### config.mk
export PLATFORM = asap7
export DESIGN_NAME = wishbone_arbiter
export DESIGN_NICKNAME = d
export VERILOG_FILES = /design/src/rtl/wishbone_arbiter.sv
export SDC_FILE = /design/constraint.sdc
export NUM_CORES = 1
export LEC_CHECK = 0
export BUFFER_PORTS_ARGS = -buffer_cell BUFx4_ASAP7_75t_R
export CORE_ASPECT_RATIO = 0.5
export CORE_MARGIN = 1.2
export CORE_UTILIZATION = 36
export CORNER = BC
export DETAILED_ROUTE_END_ITERATION = 16
export PLACE_DENSITY = 0.91
export SLEW_MARGIN = 20
export SYNTH_ARGS = -nofsm -noshare
export SYNTH_HDL_FRONTEND = slang
export SYNTH_SLANG_ARGS = --single-unit
### constraint.sdc
# times in ps, capacitances in fF
create_clock -name clk -period 540 [get_ports clk]
set_input_delay 27 -clock clk [delete_from_list [all_inputs] [get_ports clk]]
set_output_delay 27 -clock clk [all_outputs]
set_load 2 [all_outputs]
### src/rtl/wishbone_arbiter.sv
// Round-robin Wishbone B4 classic arbiter: N masters onto one slave port, ownership held
// while the owner keeps cyc asserted, with a watchdog that aborts stalled strobes with err.
module wishbone_arbiter #(
    parameter int NUM_MASTERS = 2,
    parameter int TIMEOUT     = 1024
) (
    input  logic                          clk,
    input  logic                          rst,
    input  logic [NUM_MASTERS-1:0]        m_cyc,
    input  logic [NUM_MASTERS-1:0]        m_stb,
    input  logic [NUM_MASTERS-1:0]        m_we,
    input  logic [NUM_MASTERS-1:0][31:0]  m_adr,
    input  logic [NUM_MASTERS-1:0][3:0]   m_sel,
    input  logic [NUM_MASTERS-1:0][31:0]  m_dat_w,
    input  logic [NUM_MASTERS-1:0][2:0]   m_cti,
    input  logic [NUM_MASTERS-1:0][1:0]   m_bte,
    output logic [NUM_MASTERS-1:0]        m_ack,
    output logic [NUM_MASTERS-1:0]        m_err,
    output logic [31:0]                   m_dat_r,
    output logic                          s_cyc,
    output logic                          s_stb,
    output logic                          s_we,
    output logic [31:0]                   s_adr,
    output logic [3:0]                    s_sel,
    output logic [31:0]                   s_dat_w,
    output logic [2:0]                    s_cti,
    output logic [1:0]                    s_bte,
    input  logic                          s_ack,
    input  logic                          s_err,
    input  logic [31:0]                   s_dat_r,
    output logic [NUM_MASTERS-1:0]        grant
);

    localparam int IDX_W = $clog2(NUM_MASTERS);
    localparam int WD_W  = (TIMEOUT > 1) ? $clog2(TIMEOUT) : 1;
    localparam logic [WD_W-1:0]  WD_LAST = (TIMEOUT > 0) ? WD_W'(TIMEOUT - 1) : '0;
    localparam logic [IDX_W:0]   NM      = (IDX_W + 1)'(NUM_MASTERS);

    typedef enum logic [1:0] {IDLE, GRANTED, ABORT} state_t;

    state_t                 state, state_nxt;
    logic [NUM_MASTERS-1:0] grant_nxt;
    logic [IDX_W-1:0]       gidx, gidx_nxt;
    logic [IDX_W-1:0]       last_grant, last_grant_nxt;
    logic [WD_W-1:0]        wd, wd_nxt;
    logic                   req_found;
    logic [IDX_W-1:0]       req_idx;
    logic [IDX_W:0]         cand;

    // Round-robin search starting just above the previous owner.
    always_comb begin
        req_found = 1'b0;
        req_idx   = '0;
        cand      = '0;
        for (int i = 1; i <= NUM_MASTERS; i++) begin
            cand = {1'b0, last_grant} + (IDX_W + 1)'(i);
            if (cand >= NM)
                cand = cand - NM;
            if (!req_found && m_cyc[cand[IDX_W-1:0]]) begin
                req_found = 1'b1;
                req_idx   = cand[IDX_W-1:0];
            end
        end
    end

    always_comb begin
        state_nxt      = state;
        grant_nxt      = grant;
        gidx_nxt       = gidx;
        last_grant_nxt = last_grant;
        wd_nxt         = '0;
        case (state)
            IDLE: begin
                if (req_found) begin
                    state_nxt      = GRANTED;
                    gidx_nxt       = req_idx;
                    last_grant_nxt = req_idx;
                    grant_nxt      = '0;
                    grant_nxt[req_idx] = 1'b1;
                end
            end
            GRANTED: begin
                if (!m_cyc[gidx]) begin
                    state_nxt = IDLE;
                    grant_nxt = '0;
                end else if (TIMEOUT > 0 && m_stb[gidx] && !s_ack && !s_err) begin
                    if (wd == WD_LAST)
                        state_nxt = ABORT;
                    else
                        wd_nxt = wd + 1'b1;
                end
            end
            ABORT: begin
                state_nxt = IDLE;
                grant_nxt = '0;
            end
            default: begin
                state_nxt = IDLE;
                grant_nxt = '0;
            end
        endcase
    end

    always_ff @(posedge clk) begin
        if (rst) begin
            state      <= IDLE;
            grant      <= '0;
            gidx       <= '0;
            last_grant <= IDX_W'(NUM_MASTERS - 1);
            wd         <= '0;
        end else begin
            state      <= state_nxt;
            grant      <= grant_nxt;
            gidx       <= gidx_nxt;
            last_grant <= last_grant_nxt;
            wd         <= wd_nxt;
        end
    end

    // Slave port mirrors the owner; only cyc/stb are qualified by state.
    always_comb begin
        s_cyc   = (state == GRANTED) && m_cyc[gidx];
        s_stb   = (state == GRANTED) && m_stb[gidx];
        s_we    = m_we[gidx];
        s_adr   = m_adr[gidx];
        s_sel   = m_sel[gidx];
        s_dat_w = m_dat_w[gidx];
        s_cti   = m_cti[gidx];
        s_bte   = m_bte[gidx];
    end

    always_comb begin
        m_ack = '0;
        m_err = '0;
        if (state == GRANTED) begin
            m_ack[gidx] = s_ack;
            m_err[gidx] = s_err;
        end else if (state == ABORT) begin
            m_err[gidx] = 1'b1;
        end
    end

    assign m_dat_r = s_dat_r;

endmodule
==> report_table.html <==
<table>
<tr><th>Metric</th><th>Value</th></tr>
<tr><th colspan="2">Layout</th></tr>
<tr><td>Share of cells above drive strength 1</td><td>71.5%</td></tr>
<tr><td>Total area of sequential cells</td><td>4.67 µm²</td></tr>
<tr><td>Diode insertion count for antenna repair</td><td>0</td></tr>
<tr><td>Layout filler cell count</td><td>410</td></tr>
<tr><td>Area of all placed cells without fillers</td><td>50.3 µm²</td></tr>
<tr><td>Synthesis-to-finish area growth</td><td>79.7%</td></tr>
<tr><td>Final #Nets</td><td>667</td></tr>
<tr><td>Number of standard cells in the layout, taps in and fillers out</td><td>522</td></tr>
<tr><td>Multi-input logic area</td><td>19.2 µm²</td></tr>
<tr><th colspan="2">Timing</th></tr>
<tr><td>Worst-case headroom to the max-slew limit</td><td>38.6%</td></tr>
<tr><td>Max-slew violation count</td><td>0</td></tr>
<tr><td>Max Clk Rate</td><td>3.63 GHz</td></tr>
<tr><td>Post-Route Skew</td><td>1.86 ps</td></tr>
<tr><td>Final-report setup violation count</td><td>0</td></tr>
<tr><td>Smallest hold slack</td><td>7.40 ps</td></tr>
<tr><td>Setup repair after global routing missed its margin</td><td>no</td></tr>
<tr><td>Transition time at the pin with the least slew margin</td><td>197 ps</td></tr>
<tr><td>Final total negative setup slack</td><td>0 ps</td></tr>
<tr><td>Final critical path time including I/O delays and setup</td><td>275 ps</td></tr>
<tr><td>Final Hold Fails</td><td>0</td></tr>
<tr><td>Period Utilization, post-route</td><td>51.0%</td></tr>
<tr><th colspan="2">Global route</th></tr>
<tr><td>Wire length of the first global-routing pass</td><td>1.73 mm</td></tr>
<tr><td>Largest net degree at the start of global routing</td><td>81</td></tr>
<tr><td>Total routing resource utilization after global routing</td><td>10.4%</td></tr>
<tr><td>Vias in the first global route</td><td>3373</td></tr>
<tr><td>Total grt overflow</td><td>0</td></tr>
<tr><th colspan="2">Setup path</th></tr>
<tr><td>Slowest stage cell, crit path</td><td>BUFx3_ASAP7_75t_R</td></tr>
<tr><td>Stages on the worst setup path</td><td>5</td></tr>
<tr><td>Critical path arrival</td><td>248 ps</td></tr>
<tr><td>Cell Chain, Critical Path</td><td>BUFx3, AND2x2, AO21x1, AND2x2, BUFx4</td></tr>
<tr><td>R2R cell count</td><td>5</td></tr>
<tr><td>Worst setup slack for register-to-register paths</td><td>288 ps</td></tr>
<tr><td>Cell mode on critical path</td><td>AND2x2_ASAP7_75t_R</td></tr>
<tr><td>CP Class</td><td>register to output pin</td></tr>
<tr><td>Worst stage delay on the critical path</td><td>47 ps</td></tr>
<tr><td>Maximum fanout along the worst path</td><td>78</td></tr>
<tr><td>Critical path endpoint category</td><td>output pin</td></tr>
<tr><td>Worst path buffer plus inverter count</td><td>2</td></tr>
<tr><td>CP Data Required Time</td><td>513 ps</td></tr>
<tr><td>Setup crit start kind</td><td>register</td></tr>
<tr><td>Top delay family on crit path</td><td>buffers and inverters</td></tr>
<tr><th colspan="2">Route</th></tr>
<tr><td>Antenna viol nets, final</td><td>0</td></tr>
<tr><td>Residual DRC count</td><td>0</td></tr>
<tr><td>Drt first pass iters</td><td>3</td></tr>
<tr><td>Detailed-route wire length</td><td>1.15 mm</td></tr>
<tr><td>Post-detailed-route wirelength per cell</td><td>2.21 µm</td></tr>
<tr><td>Overall via count from detail_route</td><td>3372</td></tr>
<tr><td>Via-per-instance ratio</td><td>6.46</td></tr>
<tr><td>Number of DRC markers in iteration 0</td><td>97</td></tr>
<tr><th colspan="2">Synth</th></tr>
<tr><td>Cell type with the largest total area after synthesis</td><td>AND2x2_ASAP7_75t_R</td></tr>
<tr><td>Ranking of synthesized cells by area</td><td>AND2x2_ASAP7_75t_R 27%, AO21x1_ASAP7_75t_R 25%, DFFHQNx1_ASAP7_75t_R 17%, BUFx2_ASAP7_75t_R 13%, AND3x1_ASAP7_75t_R 3.4%</td></tr>
<tr><td>Count of synthesis-stage warnings from yosys</td><td>1</td></tr>
<tr><td>Post-Syn Area</td><td>28.0 µm²</td></tr>
<tr><td>Flip-flop and latch count after synthesis</td><td>16</td></tr>
<tr><td>Top cells by instance count after synthesis</td><td>85 x AND2x2_ASAP7_75t_R, 80 x AO21x1_ASAP7_75t_R, 48 x BUFx2_ASAP7_75t_R</td></tr>
<tr><td>Number of cells produced by synthesis</td><td>286</td></tr>
<tr><td>Sequential cell area fraction in the yosys report</td><td>16.7%</td></tr>
<tr><td>Count leader, synth</td><td>AND2x2_ASAP7_75t_R</td></tr>
<tr><td>Area share of the largest cell type after synthesis</td><td>26.6%</td></tr>
<tr><td>Number of nets in the synthesized netlist</td><td>474</td></tr>
<tr><td>Distinct cell type count of the synthesized netlist</td><td>26</td></tr>
<tr><td>Most instantiated flip-flop cell in the synthesis netlist</td><td>DFFHQNx1_ASAP7_75t_R</td></tr>
<tr><td>Avg Inst Size Synth</td><td>0.0978 µm²</td></tr>
<tr><td>Async set-reset flop share out of synthesis</td><td>0%</td></tr>
<tr><th colspan="2">Clock network</th></tr>
<tr><td>Number of post-CTS setup repair buffers</td><td>0</td></tr>
<tr><td>Total of cells resized after clock tree synthesis</td><td>0</td></tr>
<tr><td>Post-CTS clock slew at the launch and capture registers of the worst setup and hold paths</td><td>15 ps</td></tr>
<tr><td>Number of clock sinks seen by CTS</td><td>16</td></tr>
<tr><td>TritonCTS clock tree</td><td>built</td></tr>
<tr><td>Number of levels the H-tree was split into</td><td>1</td></tr>
<tr><td>Clock latency on the worst-skew pair</td><td>38 ps</td></tr>
<tr><td>Max Buffers Root-to-Sink</td><td>2</td></tr>
<tr><td>Inserted Clock Buffers</td><td>3</td></tr>
<tr><td>CTS hold repair buffers</td><td>0</td></tr>
<tr><td>Clock tree root driver cell</td><td>BUFx4_ASAP7_75t_R</td></tr>
<tr><th colspan="2">Pwr</th></tr>
<tr><td>Cell Pwr Density</td><td>4660 nW/µm²</td></tr>
<tr><td>Max IR drop VDD</td><td>2.01 mV</td></tr>
<tr><td>Total power after layout</td><td>0.234 mW</td></tr>
<tr><td>Standby leakage power</td><td>36.3 nW</td></tr>
<tr><th colspan="2">Floorplanning</th></tr>
<tr><td>Core ar.</td><td>73.8 µm²</td></tr>
<tr><td>Die Outline Area</td><td>128 µm²</td></tr>
<tr><td>Vertical die dimension</td><td>8.63 µm</td></tr>
<tr><td>Number of top-level pins</td><td>302</td></tr>
<tr><td>Initial core utilization</td><td>37.9%</td></tr>
<tr><td>Placement Rows</td><td>22</td></tr>
<tr><td>Width of the chip</td><td>14.9 µm</td></tr>
<tr><th colspan="2">Place</th></tr>
<tr><td>Total cell area at the placement stage</td><td>49.9 µm²</td></tr>
<tr><td>Port Buffers</td><td>237</td></tr>
<tr><td>HPWL after detailed placement</td><td>997 µm</td></tr>
<tr><td>Placed cells</td><td>518</td></tr>
<tr><td>Routability-driven placement congestion ratio</td><td>0.593</td></tr>
<tr><th colspan="2">Hold path</th></tr>
<tr><td>Hold depth</td><td>2</td></tr>
<tr><td>Class of the tightest hold or removal check</td><td>input pin to register</td></tr>
<tr><th colspan="2">Flow run</th></tr>
<tr><td>Number of maximum-capacitance constraint violations</td><td>0</td></tr>
<tr><th colspan="2">Run status</th></tr>
<tr><td>Run status</td><td>finished clean</td></tr>
</table>
==> final timing paths <==
kind | from | end
min | rst | last_grant
min reg2reg | wd[4] | wd[4]
max reg2reg | gidx | wd[2]
max | gidx | s_cyc
==> cells in the final DEF (no fill, tap or decap), types with 3 or more instances in the layout <==
cell type | Yosys | routed
OAI21x1_ASAP7_75t_R | 3 | 3
AO21x1_ASAP7_75t_R | 80 | 80
AND2x2_ASAP7_75t_R | 85 | 85
OR3x1_ASAP7_75t_R | 3 | 3
OA21x2_ASAP7_75t_R | 3 | 3
NAND2x1_ASAP7_75t_R | 4 | 4
DFFHQNx1_ASAP7_75t_R | 16 | 16
INVx1_ASAP7_75t_R | 9 | 9
AO22x1_ASAP7_75t_R | 3 | 3
BUFx4_ASAP7_75t_R | 0 | 240
XOR2x2_ASAP7_75t_R | 3 | 3
AND3x1_ASAP7_75t_R | 11 | 11
==> cells by family after synthesis <==
logic type | Yosys count | synth area share, %
flops | 16 | 16.7
simple gates | 115 | 36.7
buf+inv | 60 | 14.7
xor+xnor | 3 | 1.72
compound gates | 92 | 30.1
==> final cells by class <==
type | instances | area share (%)
sequential | 16 | 9.28
inverter | 10 | 0.899
timing repair buffer | 238 | 48.3
multi-input combinational | 210 | 38.2
clock buffer | 4 | 0.841
tap | 44 | 2.55
==> per-layer routing <==
layer / vias up / wire, µm / GRT usage [%]
M6: 0 / 15 / 1.39
M7: - / 0 / 0
M3: 319 / 434 / 16.8
M2: 1469 / 365 / 19.7
M1: 1311 / - / -
M5: 26 / 228 / 11.1
M4: 247 / 109 / 3.93
==> sequential cells by signal, indices dropped and copies added, names as in the netlist <==
signal and cells:
state 2, wd 10, gidx 1, grant 2, last_grant 1
==> worst reg2reg max path, stage by stage (launching register included) <==
cell	delay (ps)
DFFHQNx1_ASAP7_75t_R	42
BUFx3_ASAP7_75t_R	52
AND2x2_ASAP7_75t_R	52
AO21x1_ASAP7_75t_R	18
AND4x1_ASAP7_75t_R	47
AND4x2_ASAP7_75t_R	34
==> per-stage QoR <==
stage                     utilization (%)  setup WS, ps
after floorplan                         -           362
after global placement               67.6           287
after detailed placement             67.6           289
after CTS                            68.2           274
after global routing                 68.2           261
final                                68.2           265
==> report_power, final <==
group	internal, mW	total [mW]	leakage [nW]	switching [mW]
clock network	0.0178	0.0323	0.315	0.0145
logic	0.103	0.155	33.4	0.0510
registers	0.0463	0.0473	2.59	0.000987
total	0.168	0.234	36.3	0.0666
Power figures use the tool's default switching activity.
